`src/rtl/jpeg_marker_scanner_if.sv`:
```
// Word-in / result-out bundle for jpeg_marker_scanner.
// The slave modport is the scanner's view; the master modport is the source/sink side.
interface jpeg_marker_scanner_if #(
  parameter int unsigned BYTES_PER_WORD = 4
);
  logic [8*BYTES_PER_WORD-1:0] data_in;
  logic                        data_valid;
  logic                        data_ready;
  logic                        out_ready;
  logic                        jpeg_valid;
  logic                        found_app0;
  logic                        marker_valid;
  logic [7:0]                  marker_code;
  logic [15:0]                 marker_len;
  logic                        payload_valid;
  logic [7:0]                  payload_byte;
  logic                        payload_last;
  logic                        scan_valid;
  logic [7:0]                  scan_byte;
  logic                        rst_marker_valid;
  logic [2:0]                  rst_marker_idx;
  logic                        eoi;
  logic                        error;

  modport slave (
    input  data_in, data_valid, out_ready,
    output data_ready, jpeg_valid, found_app0, marker_valid, marker_code, marker_len,
           payload_valid, payload_byte, payload_last, scan_valid, scan_byte,
           rst_marker_valid, rst_marker_idx, eoi, error
  );

  modport master (
    output data_in, data_valid, out_ready,
    input  data_ready, jpeg_valid, found_app0, marker_valid, marker_code, marker_len,
           payload_valid, payload_byte, payload_last, scan_valid, scan_byte,
           rst_marker_valid, rst_marker_idx, eoi, error
  );
endinterface

```
`src/rtl/jpeg_marker_scanner.sv`:
```
// JPEG marker parser: serialises big-endian words to bytes and walks SOI..EOI, reporting
// markers, forwarding segment payloads and un-stuffed entropy-coded scan bytes.
module jpeg_marker_scanner #(
  parameter int unsigned BYTES_PER_WORD = 4
) (
  input  logic                  i_clk,
  input  logic                  i_rst_n,
  jpeg_marker_scanner_if.slave  s_if
);
  localparam int unsigned BPW = BYTES_PER_WORD;
  localparam int unsigned IW  = (BPW > 1) ? $clog2(BPW) : 1;
  localparam logic [IW-1:0] LAST_IDX = IW'(BPW - 1);

  localparam logic [3:0] S_SEEK_SOI = 4'd0;
  localparam logic [3:0] S_MRK_FF   = 4'd1;
  localparam logic [3:0] S_MRK_CODE = 4'd2;
  localparam logic [3:0] S_LEN_HI   = 4'd3;
  localparam logic [3:0] S_LEN_LO   = 4'd4;
  localparam logic [3:0] S_PAYLOAD  = 4'd5;
  localparam logic [3:0] S_SCAN     = 4'd6;
  localparam logic [3:0] S_SCAN_FF  = 4'd7;
  localparam logic [3:0] S_ERR      = 4'd8;

  // Input buffer: the current byte is always the top byte of r_word (shifted on consume).
  logic [8*BPW-1:0] r_word;
  logic [IW-1:0]    r_idx;
  logic             r_full;
  logic             r_alive;

  logic [3:0]  r_state, w_state_nxt;
  logic        r_seek_ff, w_seek_ff_nxt;
  logic [7:0]  r_code, w_code_nxt;
  logic [7:0]  r_len_hi, w_len_hi_nxt;
  logic [15:0] r_count, w_count_nxt;

  logic        r_jpeg_valid, w_jpeg_valid_nxt;
  logic        r_found_app0, w_found_app0_nxt;
  logic        r_error, w_error_nxt;
  logic        r_marker_valid, w_marker_valid_nxt;
  logic [7:0]  r_marker_code, w_marker_code_nxt;
  logic [15:0] r_marker_len, w_marker_len_nxt;
  logic        r_payload_valid, w_payload_valid_nxt;
  logic [7:0]  r_payload_byte, w_payload_byte_nxt;
  logic        r_payload_last, w_payload_last_nxt;
  logic        r_scan_valid, w_scan_valid_nxt;
  logic [7:0]  r_scan_byte, w_scan_byte_nxt;
  logic        r_rst_valid, w_rst_valid_nxt;
  logic [2:0]  r_rst_idx, w_rst_idx_nxt;
  logic        r_eoi, w_eoi_nxt;

  logic        w_last, w_consume, w_ready, w_accept;
  logic [7:0]  w_byte;
  logic [15:0] w_len;
  logic        w_code_path, w_set_err, w_is_rst;

  assign w_byte    = r_word[8*BPW-1 -: 8];
  assign w_last    = (r_idx == LAST_IDX);
  assign w_consume = r_full && s_if.out_ready;
  assign w_ready   = r_alive && ((r_state == S_ERR) || !r_full || (w_last && s_if.out_ready));
  assign w_accept  = s_if.data_valid && w_ready;
  assign w_len     = {r_len_hi, w_byte};
  assign w_is_rst  = (w_byte[7:3] == 5'b11010);

  always_ff @(posedge i_clk or negedge i_rst_n) begin
    if (!i_rst_n) begin
      r_word  <= '0;
      r_idx   <= '0;
      r_full  <= 1'b0;
      r_alive <= 1'b0;
    end else begin
      r_alive <= 1'b1;
      // Words accepted while in ERR are dropped; the buffer just drains.
      if (w_accept && (r_state != S_ERR)) begin
        r_word <= s_if.data_in;
        r_idx  <= '0;
        r_full <= 1'b1;
      end else if (w_consume) begin
        r_word <= r_word << 8;
        if (w_last) r_full <= 1'b0;
        else        r_idx  <= r_idx + 1'b1;
      end
    end
  end

  always_comb begin
    w_state_nxt         = r_state;
    w_seek_ff_nxt       = r_seek_ff;
    w_code_nxt          = r_code;
    w_len_hi_nxt        = r_len_hi;
    w_count_nxt         = r_count;
    w_jpeg_valid_nxt    = r_jpeg_valid;
    w_found_app0_nxt    = r_found_app0;
    w_error_nxt         = r_error;
    w_marker_valid_nxt  = 1'b0;
    w_marker_code_nxt   = r_marker_code;
    w_marker_len_nxt    = r_marker_len;
    w_payload_valid_nxt = 1'b0;
    w_payload_byte_nxt  = r_payload_byte;
    w_payload_last_nxt  = 1'b0;
    w_scan_valid_nxt    = 1'b0;
    w_scan_byte_nxt     = r_scan_byte;
    w_rst_valid_nxt     = 1'b0;
    w_rst_idx_nxt       = r_rst_idx;
    w_eoi_nxt           = 1'b0;
    w_code_path         = 1'b0;
    w_set_err           = 1'b0;

    if (w_consume) begin
      case (r_state)
        S_SEEK_SOI: begin
          if (r_seek_ff && (w_byte == 8'hD8)) begin
            w_jpeg_valid_nxt   = 1'b1;
            w_found_app0_nxt   = 1'b0;
            w_marker_valid_nxt = 1'b1;
            w_marker_code_nxt  = 8'hD8;
            w_marker_len_nxt   = 16'd0;
            w_seek_ff_nxt      = 1'b0;
            w_state_nxt        = S_MRK_FF;
          end else begin
            w_seek_ff_nxt = (w_byte == 8'hFF);
          end
        end
        S_MRK_FF: begin
          if (w_byte == 8'hFF) w_state_nxt = S_MRK_CODE;
          else                 w_set_err   = 1'b1;
        end
        S_MRK_CODE: w_code_path = 1'b1;
        S_LEN_HI: begin
          w_len_hi_nxt = w_byte;
          w_state_nxt  = S_LEN_LO;
        end
        S_LEN_LO: begin
          if (w_len < 16'd2) begin
            w_set_err = 1'b1;
          end else begin
            w_marker_valid_nxt = 1'b1;
            w_marker_code_nxt  = r_code;
            w_marker_len_nxt   = w_len;
            if (r_code == 8'hE0) w_found_app0_nxt = 1'b1;
            w_count_nxt = w_len - 16'd2;
            if (w_len == 16'd2) w_state_nxt = (r_code == 8'hDA) ? S_SCAN : S_MRK_FF;
            else                w_state_nxt = S_PAYLOAD;
          end
        end
        S_PAYLOAD: begin
          w_payload_valid_nxt = 1'b1;
          w_payload_byte_nxt  = w_byte;
          w_payload_last_nxt  = (r_count == 16'd1);
          w_count_nxt         = r_count - 16'd1;
          if (r_count == 16'd1) w_state_nxt = (r_code == 8'hDA) ? S_SCAN : S_MRK_FF;
        end
        S_SCAN: begin
          if (w_byte == 8'hFF) begin
            w_state_nxt = S_SCAN_FF;
          end else begin
            w_scan_valid_nxt = 1'b1;
            w_scan_byte_nxt  = w_byte;
          end
        end
        S_SCAN_FF: begin
          if (w_byte == 8'h00) begin
            w_scan_valid_nxt = 1'b1;
            w_scan_byte_nxt  = 8'hFF;
            w_state_nxt      = S_SCAN;
          end else if (w_byte == 8'hFF) begin
            w_state_nxt = S_SCAN_FF;
          end else if (w_is_rst) begin
            w_rst_valid_nxt = 1'b1;
            w_rst_idx_nxt   = w_byte[2:0];
            w_state_nxt     = S_SCAN;
          end else begin
            w_code_path = 1'b1;
          end
        end
        default: ;
      endcase
    end

    // Shared marker-code decode for MRK_CODE and a non-RST marker inside a scan.
    if (w_code_path) begin
      if (w_byte == 8'hFF) begin
        w_state_nxt = S_MRK_CODE;
      end else if ((w_byte == 8'h00) || (w_byte == 8'hD8)) begin
        w_set_err = 1'b1;
      end else if (w_byte == 8'hD9) begin
        w_marker_valid_nxt = 1'b1;
        w_marker_code_nxt  = 8'hD9;
        w_marker_len_nxt   = 16'd0;
        w_eoi_nxt          = 1'b1;
        w_jpeg_valid_nxt   = 1'b0;
        w_seek_ff_nxt      = 1'b0;
        w_state_nxt        = S_SEEK_SOI;
      end else if ((w_byte == 8'h01) || w_is_rst) begin
        w_marker_valid_nxt = 1'b1;
        w_marker_code_nxt  = w_byte;
        w_marker_len_nxt   = 16'd0;
        w_state_nxt        = S_MRK_FF;
      end else begin
        w_code_nxt  = w_byte;
        w_state_nxt = S_LEN_HI;
      end
    end

    if (w_set_err) begin
      w_state_nxt = S_ERR;
      w_error_nxt = 1'b1;
    end
  end

  always_ff @(posedge i_clk or negedge i_rst_n) begin
    if (!i_rst_n) begin
      r_state         <= S_SEEK_SOI;
      r_seek_ff       <= 1'b0;
      r_code          <= '0;
      r_len_hi        <= '0;
      r_count         <= '0;
      r_jpeg_valid    <= 1'b0;
      r_found_app0    <= 1'b0;
      r_error         <= 1'b0;
      r_marker_valid  <= 1'b0;
      r_marker_code   <= '0;
      r_marker_len    <= '0;
      r_payload_valid <= 1'b0;
      r_payload_byte  <= '0;
      r_payload_last  <= 1'b0;
      r_scan_valid    <= 1'b0;
      r_scan_byte     <= '0;
      r_rst_valid     <= 1'b0;
      r_rst_idx       <= '0;
      r_eoi           <= 1'b0;
    end else begin
      r_state         <= w_state_nxt;
      r_seek_ff       <= w_seek_ff_nxt;
      r_code          <= w_code_nxt;
      r_len_hi        <= w_len_hi_nxt;
      r_count         <= w_count_nxt;
      r_jpeg_valid    <= w_jpeg_valid_nxt;
      r_found_app0    <= w_found_app0_nxt;
      r_error         <= w_error_nxt;
      r_marker_valid  <= w_marker_valid_nxt;
      r_marker_code   <= w_marker_code_nxt;
      r_marker_len    <= w_marker_len_nxt;
      r_payload_valid <= w_payload_valid_nxt;
      r_payload_byte  <= w_payload_byte_nxt;
      r_payload_last  <= w_payload_last_nxt;
      r_scan_valid    <= w_scan_valid_nxt;
      r_scan_byte     <= w_scan_byte_nxt;
      r_rst_valid     <= w_rst_valid_nxt;
      r_rst_idx       <= w_rst_idx_nxt;
      r_eoi           <= w_eoi_nxt;
    end
  end

  assign s_if.data_ready       = w_ready;
  assign s_if.jpeg_valid       = r_jpeg_valid;
  assign s_if.found_app0       = r_found_app0;
  assign s_if.marker_valid     = r_marker_valid;
  assign s_if.marker_code      = r_marker_code;
  assign s_if.marker_len       = r_marker_len;
  assign s_if.payload_valid    = r_payload_valid;
  assign s_if.payload_byte     = r_payload_byte;
  assign s_if.payload_last     = r_payload_last;
  assign s_if.scan_valid       = r_scan_valid;
  assign s_if.scan_byte        = r_scan_byte;
  assign s_if.rst_marker_valid = r_rst_valid;
  assign s_if.rst_marker_idx   = r_rst_idx;
  assign s_if.eoi              = r_eoi;
  assign s_if.error            = r_error;
endmodule

```
`src/flat_wrapper.sv`:
```
// flat-port wrapper written by rule: the top's interface ports become plain ports
module jpeg_marker_scanner_flat 
#(
  parameter int unsigned BYTES_PER_WORD = 4
)
  (i_clk, i_rst_n, s_if_data_in, s_if_data_valid, s_if_out_ready, s_if_data_ready, s_if_jpeg_valid, s_if_found_app0, s_if_marker_valid, s_if_marker_code, s_if_marker_len, s_if_payload_valid, s_if_payload_byte, s_if_payload_last, s_if_scan_valid, s_if_scan_byte, s_if_rst_marker_valid, s_if_rst_marker_idx, s_if_eoi, s_if_error);
  jpeg_marker_scanner_if #(.BYTES_PER_WORD(BYTES_PER_WORD)) s_if_i ();
  input  logic i_clk;
  input  logic i_rst_n;
  input wire logic [$bits(s_if_i.data_in)-1:0] s_if_data_in;
  input wire logic [$bits(s_if_i.data_valid)-1:0] s_if_data_valid;
  input wire logic [$bits(s_if_i.out_ready)-1:0] s_if_out_ready;
  output wire logic [$bits(s_if_i.data_ready)-1:0] s_if_data_ready;
  output wire logic [$bits(s_if_i.jpeg_valid)-1:0] s_if_jpeg_valid;
  output wire logic [$bits(s_if_i.found_app0)-1:0] s_if_found_app0;
  output wire logic [$bits(s_if_i.marker_valid)-1:0] s_if_marker_valid;
  output wire logic [$bits(s_if_i.marker_code)-1:0] s_if_marker_code;
  output wire logic [$bits(s_if_i.marker_len)-1:0] s_if_marker_len;
  output wire logic [$bits(s_if_i.payload_valid)-1:0] s_if_payload_valid;
  output wire logic [$bits(s_if_i.payload_byte)-1:0] s_if_payload_byte;
  output wire logic [$bits(s_if_i.payload_last)-1:0] s_if_payload_last;
  output wire logic [$bits(s_if_i.scan_valid)-1:0] s_if_scan_valid;
  output wire logic [$bits(s_if_i.scan_byte)-1:0] s_if_scan_byte;
  output wire logic [$bits(s_if_i.rst_marker_valid)-1:0] s_if_rst_marker_valid;
  output wire logic [$bits(s_if_i.rst_marker_idx)-1:0] s_if_rst_marker_idx;
  output wire logic [$bits(s_if_i.eoi)-1:0] s_if_eoi;
  output wire logic [$bits(s_if_i.error)-1:0] s_if_error;
  assign s_if_i.data_in = s_if_data_in;
  assign s_if_i.data_valid = s_if_data_valid;
  assign s_if_i.out_ready = s_if_out_ready;
  assign s_if_data_ready = s_if_i.data_ready;
  assign s_if_jpeg_valid = s_if_i.jpeg_valid;
  assign s_if_found_app0 = s_if_i.found_app0;
  assign s_if_marker_valid = s_if_i.marker_valid;
  assign s_if_marker_code = s_if_i.marker_code;
  assign s_if_marker_len = s_if_i.marker_len;
  assign s_if_payload_valid = s_if_i.payload_valid;
  assign s_if_payload_byte = s_if_i.payload_byte;
  assign s_if_payload_last = s_if_i.payload_last;
  assign s_if_scan_valid = s_if_i.scan_valid;
  assign s_if_scan_byte = s_if_i.scan_byte;
  assign s_if_rst_marker_valid = s_if_i.rst_marker_valid;
  assign s_if_rst_marker_idx = s_if_i.rst_marker_idx;
  assign s_if_eoi = s_if_i.eoi;
  assign s_if_error = s_if_i.error;
  jpeg_marker_scanner #(.BYTES_PER_WORD(BYTES_PER_WORD)) u_core (.i_clk(i_clk), .i_rst_n(i_rst_n), .s_if(s_if_i));
endmodule
```
`config.mk`:
```
export PLATFORM = ihp-sg13g2
export DESIGN_NAME = jpeg_marker_scanner_flat
export DESIGN_NICKNAME = d
export VERILOG_FILES = /design/src/rtl/jpeg_marker_scanner_if.sv /design/src/rtl/jpeg_marker_scanner.sv /design/src/flat_wrapper.sv
export SDC_FILE = /design/constraint.sdc
export NUM_CORES = 1
export LEC_CHECK = 0
export ABC_AREA = 1
export BUFFER_PORTS_ARGS = -buffer_cell sg13g2_buf_2
export CAP_MARGIN = 20
export CORE_UTILIZATION = 54
export CTS_BUF_LIST = sg13g2_buf_4 sg13g2_buf_8
export CTS_CLUSTER_SIZE = 7
export DETAILED_ROUTE_END_ITERATION = 16
export PLACE_DENSITY_LB_ADDON = 0.12
export SLEW_MARGIN = 10
export SYNTH_ARGS = -nofsm -noshare
export SYNTH_HDL_FRONTEND = slang
export SYNTH_SLANG_ARGS = --single-unit
```
`constraint.sdc`:
```
create_clock -name i_clk -period 4.1 [get_ports i_clk]
set_clock_uncertainty 0.15 [all_clocks]
set_input_delay 0.82 -clock i_clk [delete_from_list [all_inputs] [get_ports i_clk]]
set_output_delay 0.82 -clock i_clk [all_outputs]
set_load 0.005 [all_outputs]
```
## After elaboration in Yosys (flattened, before gate mapping)

Index checks and enable logic that the tools add are counted.

| storage, ports and cells | value |
|---|---|
| output and inout port bits | 53 |
| logic and storage cells | 188 |
| bits in registers | 125 |

| operators by class | value |
|---|---|
| order comparisons | 1 |
| reduce and logical (&&, ||, !) cells | 27 |
| multiplexer cells | 104 |
| bitwise logic cells | 5 |
| add/sub/neg operators | 3 |
| equal/unequal tests | 25 |

Operator list:

| operator | number |
|---|---|
| 16-bit two-way mux | 9 |
| 8-bit two-way mux | 10 |
| 32-bit two-way mux | 2 |
| 16-bit case mux with 2 select lines | 2 |
| 4-bit two-way mux | 15 |
| 1-bit two-way mux | 53 |
| 8-bit equality test, second input constant | 5 |
| 8-bit case mux with 2 select lines | 2 |
| 4-bit case mux with 7 select lines | 1 |
| 16-bit by 1-bit equality test with 1-bit output, second input constant | 1 |
| 16-bit by 2-bit equality test with 1-bit output, second input constant | 1 |
| 4-bit by 3-bit equality test with 1-bit output, second input constant | 4 |
| 16-bit by 2-bit < comparator with 1-bit output, second input constant | 1 |
| 16-bit by 1-bit subtractor with 16-bit output, second input constant | 1 |
| 16-bit by 2-bit subtractor with 16-bit output, second input constant | 1 |
| 5-bit AND reduction | 3 |
| 1-bit case mux with 2 select lines | 5 |
| 2-bit nonzero test | 5 |
| 4-bit by 2-bit equality test with 1-bit output, second input constant | 2 |
| 8-bit by 1-bit equality test with 1-bit output, second input constant | 1 |
| 8-bit logical NOT | 1 |
| 2-bit two-way mux | 4 |
| 2-bit AND reduction | 4 |
| 1-bit logical AND | 6 |
| other kinds (15) | 26 |

## Logic depth before layout (Yosys ltp)

Gate-level depths: netlist of the first run.

| depth | value |
|---|---|
| depth after elaboration | 10 |
| mapped depth | 14 |
| depth with buffers taken out | 12 |

## Least setup slack after synthesis of the first run

OpenSTA, ideal clock, no wires.

| timing path | value |
|---|---|
| path type | in2out |
| from | input port s_if_out_ready |
| to | output port s_if_data_ready |
| stages on the path | 2 |
| data arrival time | 1.003 ns |
| data required time | 3.130 ns |
| slack | 2.127 ns |
| path through | a21oi_1 > a21oi_1 |

| on the way | value |
|---|---|
| cells in the longest elaborated chain, start to end | 3 |

RTL lines:

| element | line | RTL |
|---|---|---|
| from (decl) | flat_wrapper.sv:12 | `input wire logic [$bits(s_if_i.out_ready)-1:0] s_if_out_ready;` |
| 1-bit logical AND | jpeg_marker_scanner.sv:59 | `assign w_ready = r_alive && ((r_state == S_ERR) \|\| !r_full \|\| (w_last && s_if.out_ready));` |
| 1-bit logical OR | jpeg_marker_scanner.sv:59 |  |
| 1-bit logical AND | jpeg_marker_scanner.sv:59 |  |
| to (decl) | flat_wrapper.sv:13 | `output wire logic [$bits(s_if_i.data_ready)-1:0] s_if_data_ready;` |

Every way passes these cells.

## Worst setup path after layout of the first run

| timing path | value |
|---|---|
| from | input port s_if_out_ready |
| to | register u_core.r_word[23] |

| on the way | value |
|---|---|
| cells in the longest elaborated chain, start to end | 6 |
| elaborated cells between the ends (all ways) | 8 |
| those cells by class | mux (1); reduce/logical (7) |

RTL lines:

| element | line | RTL |
|---|---|---|
| 1-bit logical AND | jpeg_marker_scanner.sv:59 |  |
| 1-bit logical OR | jpeg_marker_scanner.sv:59 |  |
| 1-bit logical AND | jpeg_marker_scanner.sv:59 |  |
| 1-bit logical AND | jpeg_marker_scanner.sv:60 | `assign w_accept = s_if.data_valid && w_ready;` |
| 1-bit logical AND | jpeg_marker_scanner.sv:73 | `if (w_accept && (r_state != S_ERR)) begin` |
| 32-bit two-way mux or 2-bit nonzero test (tied branches) | - |  |
| to (signal assigned) | jpeg_marker_scanner.sv:74 | `r_word <= s_if.data_in;` |
| to (signal assigned) | jpeg_marker_scanner.sv:78 | `r_word <= r_word << 8;` |
| to (decl) | jpeg_marker_scanner.sv:25 | `logic [8*BPW-1:0] r_word;` |

Parallel ways exist; a longest one is shown, timed or not.
A chain may end at the register's enable or synchronous reset.

==> impl_results.rst, run 1 <==
.. list-table::
   :header-rows: 1

   * - Metric
     - Value
   * - Run status
     - finished, violations left
   * - Violations in the final reports
     - fanout limit
   * - # IOs
     - slightly below 90
   * - Seq/Total Area, Yosys
     - 52.4%
   * - Part of the cycle the worst path needs
     - between 50% and 60%
   * - Antenna violations before repair
     - 0
   * - Fin crit period
     - ~2200 ps
   * - Leading cell types by total area after synthesis
     - sg13g2_dfrbpq_1 (52%), sg13g2_o21ai_1 (8.2%), sg13g2_nand2_1 (8.2%), sg13g2_nor2_1 (5.1%), sg13g2_inv_1 (4.2%)
   * - Die X-Extent
     - 182 microns
   * - Row cnt
     - 38
   * - Total power draw
     - approximately 3.6 mW
   * - Slew HR
     - approximately four fifths
   * - Number of warnings printed during yosys synthesis
     - 1
   * - Std-Cell Core Area
     - roughly 21000 sq um
   * - Post-route ant nets
     - 0
   * - Avg Cell Area, Syn
     - between 15 and 20 sq um
   * - GRT Util Overall
     - a little under a tenth
   * - Clock latency on the worst-skew pair
     - between 300 and 400 ps
   * - Clock share of power
     - 35.7%
   * - Share of the synthesized area in compound gates (AO/OA/AOI/OAI)
     - roughly 14%
   * - Detailed-route DRC error count
     - 0
   * - Metal3 wirelength from detailed routing
     - about 10000 microns
   * - Taps Inserted
     - 0
   * - Max-fanout violation count
     - 1
   * - Initial standard-cell utilization of the core
     - between 50% and 60%
   * - Count of cells along the worst hold path
     - 2
   * - Worst slack at placement
     - approximately 1600 ps
   * - Clk pin slew, worst setup/hold paths
     - ~20 ps
   * - Switching power summed over all nets
     - 0.748 mW
   * - PD cells
     - approximately 260 nW/um^2
   * - Reported leakage power
     - between 500 and 600 nW
   * - Setup slack of the critical path after layout
     - ~1900 ps
   * - Area after detailed placement
     - about 12000 sq um
   * - Number of buffers inserted during clock tree synthesis
     - 49
   * - Data arrival time of the critical path
     - between 2000 and 2500 ps
   * - Count of endpoints failing setup in the final report
     - 0
   * - Final Hold Viols
     - 0
   * - Buffer levels on the longest clock path
     - 3
   * - DR iter-0 viols
     - about 360
   * - Most used flip-flop cell after synthesis
     - sg13g2_dfrbpq_1
   * - Top achievable clock speed
     - ~450 MHz
   * - Simple-Gate Fraction of Synth Area
     - roughly 23%
   * - Utilization of the core after routing
     - 64.2%
   * - Number of H-tree levels
     - 5
   * - Clk sinks
     - 125
   * - Hold crit path type
     - reg2reg
   * - GP Congestion
     - ~0.53
   * - Hold path startpoint
     - u_core.s_if.rst_marker_idx[1]
   * - First-pass DRT Iterations
     - 5
   * - Pin count of the biggest net entering global routing
     - 17
   * - Maximum vdd drop
     - ~0.0037 V
   * - Kind of capture point of the worst setup path
     - flip-flop
   * - Net switching fraction of the power
     - 21.0%
   * - Total wire length
     - approximately 23000 microns
   * - Number of global-route vias before repair
     - 5716
   * - Setup fix buffers added after clock tree synthesis
     - 0
   * - Metal2 wire length
     - between 10000 and 15000 microns
   * - First-pass GRT wire length
     - about 37000 microns
   * - Total negative setup slack
     - 0 ps
   * - # resized after CTS
     - 0
   * - Unrepaired setup endpoints after global routing
     - no
   * - Final standard cell area without fillers
     - approximately 14000 sq um
   * - Fill cell total of the finished layout
     - approximately 1100
   * - Total length of routed Metal4 wires
     - about 900 microns
   * - Proportion of layout cells with a drive suffix above 1
     - about 18%
   * - Final hold slack
     - roughly 130 ps
   * - Placed Cells incl. Taps
     - slightly below 900
   * - HPWL after detailed placement
     - 17900 microns
   * - Count of different cell masters after synthesis
     - 33
   * - R2R cell count
     - 11
   * - Sequential fraction of design power
     - 52.3%
   * - Gate count after technology mapping
     - just under 800
   * - Count of input and output buffers
     - between 80 and 90
   * - Area of the die
     - roughly 33000 sq um
   * - Root buffer cell
     - sg13g2_buf_8
   * - XOR/XNOR Fraction of Synth Area
     - less than 1%
   * - Crit path launch type
     - primary input
   * - Layout area overhead
     - 15.8%
   * - Maximum capacitance violations
     - 0
   * - Synth Cell Area
     - 11700 sq um
   * - Crit-path max FO
     - 8
   * - Critical register-to-register path endpoint
     - u_core.s_if.marker_code[1]
   * - Cell Int Power
     - about 2.8 mW
   * - Crit path required time
     - between 4000 and 5000 ps
   * - TritonCTS clock tree
     - built
   * - Count of vias placed by the detailed router
     - 5739
   * - Worst Setup Path Type
     - in2reg
   * - Y dimension of the die
     - ~180 microns
   * - Congestion Overflow GR
     - 0
   * - Diode insertion count for antenna repair
     - 0
   * - Mux contribution to synthesized area
     - 0.155%
   * - Drt via density
     - about 6.1
   * - Count of final max-slew check failures
     - 0
   * - Count of hold-fix buffers inserted at cts
     - 0
   * - Dominant combinational cell family by area after synthesis
     - simple AND/OR/NAND/NOR gates
   * - Portion of total power attributed to combinational logic
     - between 10% and 20%
   * - Reg-to-reg slack, setup
     - approximately 2100 ps
   * - Start of the worst register-to-register path
     - u_core.r_word[27]
   * - Net count after synthesis
     - 810
   * - Hold-critical path endpoint
     - u_core.s_if.rst_marker_idx[1]
   * - Area share of the largest cell type after synthesis
     - a little over half
   * - Number of nets in the finished design
     - 970
   * - Avg WL per Cell
     - between 20 and 25 microns
   * - Synth Register Bits
     - between 100 and 150
   * - Cell type with the largest total area after synthesis
     - sg13g2_dfrbpq_1
   * - Worst-margin pin slew
     - between 500 and 600 ps
   * - Final std cells w/o fill
     - 935
[sequential cells by signal, indices dropped and copies added (netlist names)]
signal	flops
u_core.r_word	32
u_core.r_count	16
u_core.s_if.marker_len	16
u_core.r_code	8
u_core.r_len_hi	8
u_core.s_if.marker_code	8
u_core.s_if.payload_byte	8
u_core.s_if.scan_byte	8
u_core.r_state	4
u_core.s_if.rst_marker_idx	3
u_core.r_idx	2
u_core.r_alive	1
u_core.r_full	1
u_core.r_seek_ff	1
u_core.s_if.eoi	1
u_core.s_if.error	1
u_core.s_if.found_app0	1
u_core.s_if.jpeg_valid	1
u_core.s_if.marker_valid	1
u_core.s_if.payload_last	1
u_core.s_if.payload_valid	1
u_core.s_if.rst_marker_valid	1
u_core.s_if.scan_valid	1
[synth_stat cells (4+ instances only)]
master / number
sg13g2_buf_4: 8
sg13g2_nand2b_1: 6
sg13g2_inv_1: 90
sg13g2_buf_8: 13
sg13g2_nor3_2: 4
sg13g2_xnor2_1: 4
sg13g2_nand2_2: 11
sg13g2_o21ai_1: 106
sg13g2_a22oi_1: 19
sg13g2_a21oi_1: 45
sg13g2_nand3_1: 38
sg13g2_nor2b_1: 6
sg13g2_nand4_1: 5
sg13g2_a21oi_2: 4
sg13g2_buf_2: 4
sg13g2_nor3_1: 29
sg13g2_nand2_1: 132
sg13g2_dfrbpq_1: 125
sg13g2_buf_1: 17
sg13g2_nor2_1: 82
[worst max-delay path: stages]
cell,delay (ps)
sg13g2_buf_2,60
sg13g2_a21oi_1,100
sg13g2_nor4_1,460
sg13g2_buf_1,260
sg13g2_buf_1,150
sg13g2_buf_1,170
sg13g2_nor3_1,60
sg13g2_a21oi_1,90
sg13g2_o21ai_1,50
[power groups by stage]
stage               clock, mW  combinational, mW  sequential (mW)
finish                   1.27              0.428             1.87
global route             1.35              0.482             1.88
CTS                      1.29              0.428             1.87
detailed placement          0              0.426             1.88
global placement            0              0.417             1.88
floorplan                   0              0.362             1.84
[kinds of logic after synthesis]
logic type,after synthesis
xor+xnor,6
simple gates,329
buf+inv,137
mux,1
flops,125
other cells,1
compound gates,175
[layer usage]
metal	global-route usage, %	vias up	share of wire (%)
Metal1	-	2960	-
Metal2	24.8	2627	53
Metal3	14.6	152	43
Metal4	0.108	0	3.9
Metal5	0	-	0
[final cells by class]
cell class / count / area (sq um) / share of cell area [%]
clock buffers: 49 / 1160 / 8.53
clock inverters: 3 / 16.3 / 0.121
inverters: 95 / 533 / 3.94
multi-input cells: 511 / 4450 / 32.9
flip-flops and latches: 125 / 6120 / 45.2
tie cells: 1 / 7.26 / 0.0536
repair buffers: 151 / 1260 / 9.27
[placed cells by master, fill, tap and decap left out, drive strengths merged]
master | Yosys | layout
buf | 42 | 200
nand2 | 143 | 143
dfrbpq | 125 | 125
o21ai | 106 | 106
inv | 95 | 98
nor2 | 84 | 84
a21oi | 49 | 49
nand3 | 38 | 38
nor3 | 33 | 33
a22oi | 19 | 19
nor2b | 9 | 9
nand2b | 6 | 6
nand4 | 5 | 5
xnor2 | 4 | 4
nor4 | 4 | 4
nand3b | 3 | 3
and2 | 3 | 3
xor2 | 2 | 2
a21o | 1 | 1
mux2 | 1 | 1
or2 | 1 | 1
tiehi | 1 | 1
[how the worst max path moves through the flow]
stage | start | to | slack (ps) | depth (start not counted)
2_1_floorplan | s_if_out_ready | s_if_data_ready | 2130 | 2
3_3_place_gp | s_if_out_ready | u_core.s_if.marker_code[1] | 1690 | 11
3_5_place_dp | s_if_out_ready | u_core.r_word[23] | 1630 | 9
4_1_cts | s_if_out_ready | u_core.r_word[23] | 1940 | 9
5_1_grt | s_if_out_ready | u_core.r_len_hi[6] | 1760 | 10
6_report | s_if_out_ready | u_core.r_word[23] | 1900 | 9
Power figures use the tool's default switching activity.
==> inputs of run 2 (changes only) <==
==> constraint.sdc (replaced) <==
create_clock -name i_clk -period 2.23 [get_ports i_clk]
set_clock_uncertainty 0.15 [all_clocks]
set_input_delay 0.446 -clock i_clk [delete_from_list [all_inputs] [get_ports i_clk]]
set_output_delay 0.446 -clock i_clk [all_outputs]
set_load 0.005 [all_outputs]
==> run 2 against run 1 <==
Net effect: the run still ends with fanout limit unresolved; global-route usage rose by 0.35 points; cell area rose by 0.90%; hold slack improved by 2.7 ps; clock power rose by 84%; combinational power rose by 94%; final cell count rose by 1.3%; routed wire length rose by 3.2%; first-iteration DRC count fell by 11%; critical path type is now reg2reg; critical endpoint is now u_core.r_count[6].
==> impl_results.rst, run 2 (same netlist as run 1, synthesis figures left out) <==
.. list-table::
   :header-rows: 1

   * - Metric
     - Value
   * - Row cnt
     - 38 (unchanged)
   * - Total wire length
     - 24000 microns (was 23300 microns)
   * - Final Hold Viols
     - 0 (unchanged)
   * - Slew HR
     - 85.8% (was 78.7%)
   * - Maximum capacitance violations
     - 0 (unchanged)
   * - Count of vias placed by the detailed router
     - 5757 (was 5739)
   * - Setup fix buffers added after clock tree synthesis
     - 0 (unchanged)
   * - Kind of capture point of the worst setup path
     - flip-flop (unchanged)
   * - Data arrival time of the critical path
     - 1900 ps (was 2230 ps)
   * - HPWL after detailed placement
     - 18500 microns (was 17900 microns)
   * - Number of nets in the finished design
     - 982 (was 970)
   * - Timing endpoint of the critical path
     - u_core.r_count[6] (was u_core.r_word[23])
   * - R2R cell count
     - 10 (was 11)
   * - Fill cell total of the finished layout
     - 1110 (was 1085)
   * - Crit-path max FO
     - 8 (unchanged)
   * - TritonCTS clock tree
     - built (unchanged)
   * - Footprint of the multi-input gates
     - 4450 sq um (unchanged)
   * - Root buffer cell
     - sg13g2_buf_8 (unchanged)
   * - Maximum vdd drop
     - 0.00629 V (was 0.00370 V)
   * - Diode insertion count for antenna repair
     - 0 (unchanged)
   * - Initial standard-cell utilization of the core
     - 55.4% (unchanged)
   * - Final standard cell area without fillers
     - 13700 sq um (was 13500 sq um)
   * - Unrepaired setup endpoints after global routing
     - no (unchanged)
   * - GRT Util Overall
     - 9.93% (was 9.57%)
   * - Post-route ant nets
     - 0 (unchanged)
   * - Fin crit period
     - 1880 ps
   * - Register name with the most flops
     - u_core.r_word (unchanged)
   * - Hold crit path type
     - reg2reg (unchanged)
   * - DR iter-0 viols
     - 322 (was 362)
   * - Die X-Extent
     - 182 microns (unchanged)
   * - Crit path required time
     - 2260 ps (was 4130 ps)
   * - Top achievable clock speed
     - 533 MHz
   * - Worst Setup Path Type
     - reg2reg (was in2reg)
   * - Critical register-to-register path endpoint
     - u_core.r_count[6] (was u_core.s_if.marker_code[1])
   * - Congestion Overflow GR
     - 0 (unchanged)
   * - Count of input and output buffers
     - 88 (unchanged)
   * - Antenna violations before repair
     - 0 (unchanged)
   * - Clk pin slew, worst setup/hold paths
     - 20 ps (about the same)
   * - Number of H-tree levels
     - 5 (unchanged)
   * - Crit path launch type
     - flip-flop (was primary input)
   * - Worst slack at placement
     - 309 ps (was 1630 ps)
   * - Reg-to-reg slack, setup
     - 350 ps (was 2100 ps)
   * - Total length of routed Metal4 wires
     - 1240 microns (was 903 microns)
   * - PD cells
     - 483 nW/um^2 (was 264 nW/um^2)
   * - Std-Cell Core Area
     - 21100 sq um (unchanged)
   * - Area after detailed placement
     - 12500 sq um (was 12400 sq um)
   * - GP Congestion
     - 0.532 (about the same)
   * - Taps Inserted
     - 0 (unchanged)
   * - Number of global-route vias before repair
     - 5979 (was 5716)
   * - First-pass DRT Iterations
     - 4 (was 5)
   * - Count of endpoints failing setup in the final report
     - 0 (unchanged)
   * - Beginning of the critical path
     - u_core.r_word[27] (was s_if_out_ready)
   * - # IOs
     - 89 (unchanged)
   * - Pin count of the biggest net entering global routing
     - 17 (unchanged)
   * - Commonest non-fill, non-tap cells in the layout
     - sg13g2_nand2_1 (132), sg13g2_dfrbpq_1 (125), sg13g2_o21ai_1 (106), sg13g2_inv_1 (93), sg13g2_buf_2 (89) (was sg13g2_nand2_1 (132), sg13g2_dfrbpq_1 (125), sg13g2_o21ai_1 (106), sg13g2_inv_1 (93), sg13g2_buf_2 (88))
   * - # resized after CTS
     - 0 (unchanged)
   * - Metal3 wirelength from detailed routing
     - 10200 microns (was 9970 microns)
   * - Part of the cycle the worst path needs
     - 84.2%
   * - Buffer levels on the longest clock path
     - 3 (unchanged)
   * - Metal2 wire length
     - 12500 microns (was 12400 microns)
   * - Max-fanout violation count
     - 1 (unchanged)
   * - Layout area overhead
     - 16.8% (was 15.8%)
   * - Number of buffers inserted during clock tree synthesis
     - 49 (unchanged)
   * - Storage cell area
     - 6120 sq um (unchanged)
   * - Proportion of layout cells with a drive suffix above 1
     - 18.0% (was 17.9%)
   * - Worst-margin pin slew
     - 355 ps (was 533 ps)
   * - Leading cell type in the layout, fill and taps excluded
     - sg13g2_nand2_1 (unchanged)
   * - Clk sinks
     - 125 (unchanged)
   * - Avg WL per Cell
     - 25.4 microns (was 24.9 microns)
   * - First-pass GRT wire length
     - 38200 microns (was 36900 microns)
   * - Reported leakage power
     - 541 nW (was 550 nW)
   * - Drt via density
     - 6.08 (was 6.14)
   * - Area of the die
     - 33200 sq um (unchanged)
   * - Y dimension of the die
     - 182 microns (unchanged)
   * - Violations in the final reports
     - fanout limit (unchanged)
   * - Total negative setup slack
     - 0 ps (unchanged)
   * - Detailed-route DRC error count
     - 0 (unchanged)
   * - Count of final max-slew check failures
     - 0 (unchanged)
   * - Start of the worst register-to-register path
     - u_core.r_word[27] (unchanged)
   * - Setup slack of the critical path after layout
     - 353 ps (was 1900 ps)
   * - Number of flip-flops in the largest register
     - 32 (unchanged)
   * - Clock latency on the worst-skew pair
     - 300 ps (was 310 ps)
   * - Run status
     - finished, violations left (unchanged)
   * - Count of hold-fix buffers inserted at cts
     - 0 (unchanged)
run 2: final cells by class:
class / instances / area share [%]
clock buffer: 49 / 8.46
timing repair buffer: 163 / 10.1
tie: 1 / 0.0531
inverter: 95 / 3.90
sequential: 125 / 44.8
multi-input combinational: 511 / 32.6
clock inverter: 3 / 0.120
run 2: worst min-delay path by stage:
| stage | start | to | slack (ps) | cells past startpoint |
|---|---|---|---|---|
| finish | u_core.s_if.found_app0 | u_core.s_if.found_app0 | 140 | 2 |
| global route | s_if_data_in[7] | u_core.r_word[7] | 140 | 3 |
| CTS | u_core.s_if.found_app0 | u_core.s_if.found_app0 | 140 | 2 |
| detailed placement | u_core.s_if.found_app0 | u_core.s_if.found_app0 | 130 | 2 |
| global placement | u_core.s_if.error | u_core.s_if.error | 130 | 1 |
| floorplan | u_core.r_code[1] | u_core.r_code[1] | 120 | 2 |
run 2: layer usage:
metal | GRT usage, % | vias to the layer above | share of wire, %
Metal1 | - | 2976 | -
Metal2 | 25.2 | 2614 | 52
Metal3 | 14.9 | 164 | 42
Metal4 | 0.946 | 3 | 5.2
Metal5 | 0 | - | 0.26
run 2: where the power goes:
group,internal (mW),total [mW],switching [mW]
combinational,0.274,0.832,0.558
sequential,3.32,3.42,0.0945
clock,1.61,2.34,0.738
total,5.20,6.59,1.39
run 2: per-stage QoR:
| step | power, mW | std cells | hold WS [ps] | util [%] |
|---|---|---|---|---|
| after floorplan | 4.05 | 774 | 118 | - |
| after global placement | 4.25 | 895 | 128 | 59.2 |
| after detailed placement | 4.27 | 895 | 131 | 59.2 |
| final | 6.59 | 947 | 138 | 64.8 |
| after CTS | 6.61 | 947 | 137 | 64.8 |
| after global routing | 6.85 | 947 | 142 | 64.8 |
run 2: critical path: stages (launching register included):
cell and delay [ps]:
sg13g2_dfrbpq_1 280, sg13g2_nor3_2 200, sg13g2_nand2_2 120, sg13g2_nor2b_2 230
sg13g2_nand2_2 120, sg13g2_nor2_1 150, sg13g2_a21oi_2 80, sg13g2_buf_1 140
sg13g2_buf_1 130, sg13g2_o21ai_1 60, sg13g2_o21ai_1 80
==> inputs of run 3 (changes only) <==
--- a/config.mk
+++ b/config.mk
@@ -5,7 +5,7 @@
 export SDC_FILE = /design/constraint.sdc
 export NUM_CORES = 1
 export LEC_CHECK = 0
-export ABC_AREA = 1
+export ABC_AREA = 0
 export BUFFER_PORTS_ARGS = -buffer_cell sg13g2_buf_2
 export CAP_MARGIN = 20
 export CORE_UTILIZATION = 54
==> constraint.sdc (replaced) <==
create_clock -name i_clk -period 1.92 [get_ports i_clk]
set_clock_uncertainty 0.15 [all_clocks]
set_input_delay 0.384 -clock i_clk [delete_from_list [all_inputs] [get_ports i_clk]]
set_output_delay 0.384 -clock i_clk [all_outputs]
set_load 0.005 [all_outputs]
==> run 3 against run 2 <==
Net effect: the run still ends with fanout limit unresolved; synthesized cell count is 8.5% lower; critical path depth is 1 lower; area after synthesis is 0.76% lower; combinational power is 32% higher.
==> impl_results.rst, run 3 <==
.. list-table::
   :header-rows: 1

   * - Metric
     - Value
   * - Cell type with the largest total area after synthesis
     - sg13g2_dfrbpq_1 (unchanged)
   * - Number of flip-flops in the largest register
     - 32 (unchanged)
   * - DR iter-0 viols
     - 356 (was 322)
   * - Detailed-route DRC error count
     - 0 (unchanged)
   * - Net switching fraction of the power
     - 21.9% (was 21.1%)
   * - Footprint of the multi-input gates
     - 4630 sq um (was 4450 sq um)
   * - Number of buffers inserted during clock tree synthesis
     - 49 (unchanged)
   * - Violations in the final reports
     - fanout limit (unchanged)
   * - Unrepaired setup endpoints after global routing
     - no (unchanged)
   * - First-pass DRT Iterations
     - 4 (unchanged)
   * - Number of nets in the finished design
     - 951 (was 982)
   * - Fin crit period
     - 1780 ps (was 1880 ps)
   * - Net count after synthesis
     - 744 (was 810)
   * - Antenna violations before repair
     - 0 (unchanged)
   * - Slew HR
     - 85.8% (about the same)
   * - First-pass GRT wire length
     - 39000 microns (was 38200 microns)
   * - Most frequently used cell type in the post-synthesis netlist
     - sg13g2_dfrbpq_1 (was sg13g2_nand2_1)
   * - Clk pin slew, worst setup/hold paths
     - 20 ps (about the same)
   * - Metal3 wirelength from detailed routing
     - 10800 microns (was 10200 microns)
   * - Number of H-tree levels
     - 5 (unchanged)
   * - GRT Util Overall
     - 10.2% (was 9.93%)
   * - Y dimension of the die
     - 182 microns (about the same)
   * - Count of vias placed by the detailed router
     - 5910 (was 5757)
   * - Data arrival time of the critical path
     - 1800 ps (was 1900 ps)
   * - Diode insertion count for antenna repair
     - 0 (unchanged)
   * - Worst slack at placement
     - 104 ps (was 309 ps)
   * - Leading cell types by total area after synthesis
     - sg13g2_dfrbpq_1 (53%), sg13g2_a21oi_1 (5.5%), sg13g2_o21ai_1 (4.5%), sg13g2_nor2_1 (4.0%), sg13g2_mux2_1 (3.1%) (was sg13g2_dfrbpq_1 (52%), sg13g2_o21ai_1 (8.2%), sg13g2_nand2_1 (8.2%), sg13g2_nor2_1 (5.1%), sg13g2_inv_1 (4.2%))
   * - Mux contribution to synthesized area
     - 3.13% (was 0.155%)
   * - Setup slack of the critical path after layout
     - 144 ps (was 353 ps)
   * - Initial standard-cell utilization of the core
     - 55.4% (about the same)
   * - Pin count of the biggest net entering global routing
     - 17 (unchanged)
   * - Cells along the critical path
     - nor4_1 > buf_1 > nand3_1 > o21ai_1 > nand4_1 > buf_1 > buf_1 > nor3_1 > a21oi_1 (was nor3_2 > nand2_2 > nor2b_2 > nand2_2 > nor2_1 > a21oi_2 > buf_1 > buf_1 > o21ai_1 > o21ai_1)
   * - Congestion Overflow GR
     - 0 (unchanged)
   * - Fill cell total of the finished layout
     - 1051 (was 1110)
   * - Kind of capture point of the worst setup path
     - flip-flop (unchanged)
   * - Leading cell type in the layout, fill and taps excluded
     - sg13g2_dfrbpq_1 (was sg13g2_nand2_1)
   * - Buffer levels on the longest clock path
     - 3 (unchanged)
   * - HPWL after detailed placement
     - 18600 microns (was 18500 microns)
   * - Crit path launch type
     - flip-flop (unchanged)
   * - Cell Int Power
     - 6.19 mW (was 5.20 mW)
   * - Run status
     - finished, violations left (unchanged)
   * - Count of hold-fix buffers inserted at cts
     - 0 (unchanged)
   * - # IOs
     - 89 (unchanged)
   * - Avg WL per Cell
     - 26.6 microns (was 25.4 microns)
   * - Metal2 Usage GRT
     - 25.4% (was 25.2%)
   * - Number of warnings printed during yosys synthesis
     - 1 (unchanged)
   * - Worst-margin pin slew
     - 357 ps (was 355 ps)
   * - Number of global-route vias before repair
     - 6095 (was 5979)
   * - Storage cell area
     - 6120 sq um (unchanged)
   * - Drt via density
     - 6.45 (was 6.08)
   * - Simple-Gate Fraction of Synth Area
     - 20.8% (was 23.1%)
   * - Count of different cell masters after synthesis
     - 33 (unchanged)
   * - Reported leakage power
     - 523 nW (was 541 nW)
   * - Biggest cell delay along the critical path
     - 290 ps (was 280 ps)
   * - Proportion of layout cells with a drive suffix above 1
     - 16.8% (was 18.0%)
   * - Most utilized layer in the global route result
     - Metal2 (unchanged)
   * - Row cnt
     - 38 (unchanged)
   * - Std-Cell Core Area
     - 21000 sq um (was 21100 sq um)
   * - Cell with the largest stage delay on the worst path
     - sg13g2_nor4_1 (was sg13g2_dfrbpq_1)
   * - XOR/XNOR Fraction of Synth Area
     - 0.750% (was 0.745%)
   * - Total power draw
     - 7.92 mW (was 6.59 mW)
   * - Clk sinks
     - 125 (unchanged)
   * - Die X-Extent
     - 182 microns (about the same)
   * - Top achievable clock speed
     - 563 MHz (was 533 MHz)
   * - Taps Inserted
     - 0 (unchanged)
   * - Synth Cell Area
     - 11600 sq um (was 11700 sq um)
   * - Metal2 wire length
     - 12500 microns (about the same)
   * - GP Congestion
     - 0.529 (was 0.532)
   * - Utilization of the core after routing
     - 66.6% (was 64.8%)
   * - Cell with the most instances on the worst path
     - sg13g2_buf_1
   * - Final Hold Viols
     - 0 (unchanged)
   * - Count of final max-slew check failures
     - 0 (unchanged)
   * - Count of input and output buffers
     - 88 (unchanged)
   * - Commonest non-fill, non-tap cells in the layout
     - sg13g2_dfrbpq_1 (125), sg13g2_buf_1 (120), sg13g2_buf_2 (97), sg13g2_a21oi_1 (71), sg13g2_nor2_1 (64) (was sg13g2_nand2_1 (132), sg13g2_dfrbpq_1 (125), sg13g2_o21ai_1 (106), sg13g2_inv_1 (93), sg13g2_buf_2 (89))
   * - Worst Setup Path Type
     - reg2reg (unchanged)
   * - Total wire length
     - 24400 microns (was 24000 microns)
   * - Part of the cycle the worst path needs
     - 92.5% (was 84.2%)
   * - Gate count after technology mapping
     - 708 (was 774)
   * - Area share of the largest cell type after synthesis
     - 52.8% (was 52.4%)
   * - Crit-path max FO
     - 8 (unchanged)
   * - Total length of routed Metal4 wires
     - 983 microns (was 1240 microns)
   * - Metal4 capacity usage during global routing
     - 0.136% (was 0.946%)
   * - PD cells
     - 567 nW/um^2 (was 483 nW/um^2)
   * - Top post-synthesis cells by count
     - sg13g2_dfrbpq_1 (125), sg13g2_a21oi_1 (71), sg13g2_nor2_1 (64) (was sg13g2_nand2_1 (132), sg13g2_dfrbpq_1 (125), sg13g2_o21ai_1 (106))
   * - Portion of total power attributed to combinational logic
     - 13.9% (was 12.6%)
   * - Crit path required time
     - 1950 ps (was 2260 ps)
   * - Root buffer cell
     - sg13g2_buf_8 (unchanged)
   * - Register name with the most flops
     - u_core.r_word (unchanged)
   * - Maximum capacitance violations
     - 0 (unchanged)
   * - Area of the die
     - 33000 sq um (was 33200 sq um)
   * - Post-route ant nets
     - 0 (unchanged)
   * - Seq/Total Area, Yosys
     - 52.8% (was 52.4%)
   * - Clock share of power
     - 34.7% (was 35.6%)
   * - Layout area overhead
     - 20.3% (was 16.8%)
   * - TritonCTS clock tree
     - built (unchanged)
   * - Sequential fraction of design power
     - 51.5% (was 51.8%)
   * - Metal3 Usage GRT
     - 16.2% (was 14.9%)
   * - Switching power summed over all nets
     - 1.73 mW (was 1.39 mW)
   * - Most used flip-flop cell after synthesis
     - sg13g2_dfrbpq_1 (unchanged)
   * - Dominant combinational cell family by area after synthesis
     - simple AND/OR/NAND/NOR gates (unchanged)
   * - Maximum vdd drop
     - 0.00833 V (was 0.00629 V)
   * - Share of the synthesized area in compound gates (AO/OA/AOI/OAI)
     - 15.2% (was 14.1%)
   * - Total negative setup slack
     - 0 ps (unchanged)
   * - Max-fanout violation count
     - 1 (unchanged)
   * - Avg Cell Area, Syn
     - 16.4 sq um (was 15.1 sq um)
   * - Count of endpoints failing setup in the final report
     - 0 (unchanged)
   * - Hold crit path type
     - in2reg (was reg2reg)
   * - Clock latency on the worst-skew pair
     - 300 ps (about the same)
   * - Synth Register Bits
     - 125 (unchanged)
[run 3: changes by cell type after synthesis, sizes merged, moves of 22 or more]
cell,change
nand2,-100
inv,-52
o21ai,-49
and2,+33
a21oi,+23
buf,+22
[run 3: layout make-up]
class | count | area share, %
Inverter | 43 | 1.68
Tie cell | 1 | 0.0520
Clock buffer | 49 | 8.28
Clock inverter | 3 | 0.117
Sequential cell | 125 | 43.9
Multi-Input combinational cell | 475 | 33.2
Timing Repair Buffer | 220 | 12.9
[run 3: routing by layer]
layer	part of all wire, %	vias to the layer above
Metal1	-	2969
Metal2	51	2746
Metal3	44	192
Metal4	4.0	3
Metal5	0.086	-
[run 3: final timing paths]
kind / startpoint / slack [ps] / to / cells after the start
min in group asynchronous: i_rst_n / 190 / u_core.s_if.found_app0 / 1
worst max-delay path: u_core.r_word[26] / 140 / u_core.s_if.scan_byte[6] / 9
worst min-delay path: s_if_data_in[7] / 110 / u_core.r_word[7] / 3
worst min register to register: u_core.s_if.rst_marker_idx[1] / 130 / u_core.s_if.rst_marker_idx[1] / 2
max in group asynchronous: i_rst_n / 880 / u_core.r_count[1] / 3
worst max register to register: u_core.r_word[26] / 140 / u_core.s_if.scan_byte[6] / 9
[run 3: repair_timing]
| action | 4_1_cts | 5_1_grt |
|---|---|---|
| gates resized for setup | 0 | 1 |
| setup buffers | 0 | 2 |
| endpoints found under the setup margin | 0 | 13 |
[run 3: cells by family (layout without fill, tap and decap cells)]
kind of cell              count (synthesis)  in the layout
buffers and inverters                   107            315
DFF                                     125            125
xor gates and xnor gates                  6              6
muxes                                    20             20
other                                     1              1
and+or+nand+nor                         271            271
AOI/OAI and AO/OA                       178            178
[run 3: power groups by stage]
stage | registers [mW] | logic (mW) | clock network [mW]
floorplan | 4.00 | 0.772 | 0
global placement | 4.08 | 1.05 | 0
detailed placement | 4.10 | 1.07 | 0
CTS | 4.07 | 1.08 | 2.77
global route | 4.10 | 1.22 | 2.90
finish | 4.08 | 1.10 | 2.75
[run 3: stage by stage]
step	hold WS [ps]	cells	area (sq um)
after global placement	125	862	12800
after detailed placement	129	862	12800
after CTS	84.9	914	13900
final	109	916	14000
after global routing	85.6	916	14000
after floorplan	116	708	11600
[run 3: worst max-delay path: cells and delay by family (launching register included)]
| kind | cells | cell delay (ps) |
|---|---|---|
| AND/OR/NAND/NOR | 4 | 680 |
| buffers and inverters | 3 | 460 |
| flip-flops | 1 | 230 |
| AO/OA/AOI/OAI | 2 | 120 |
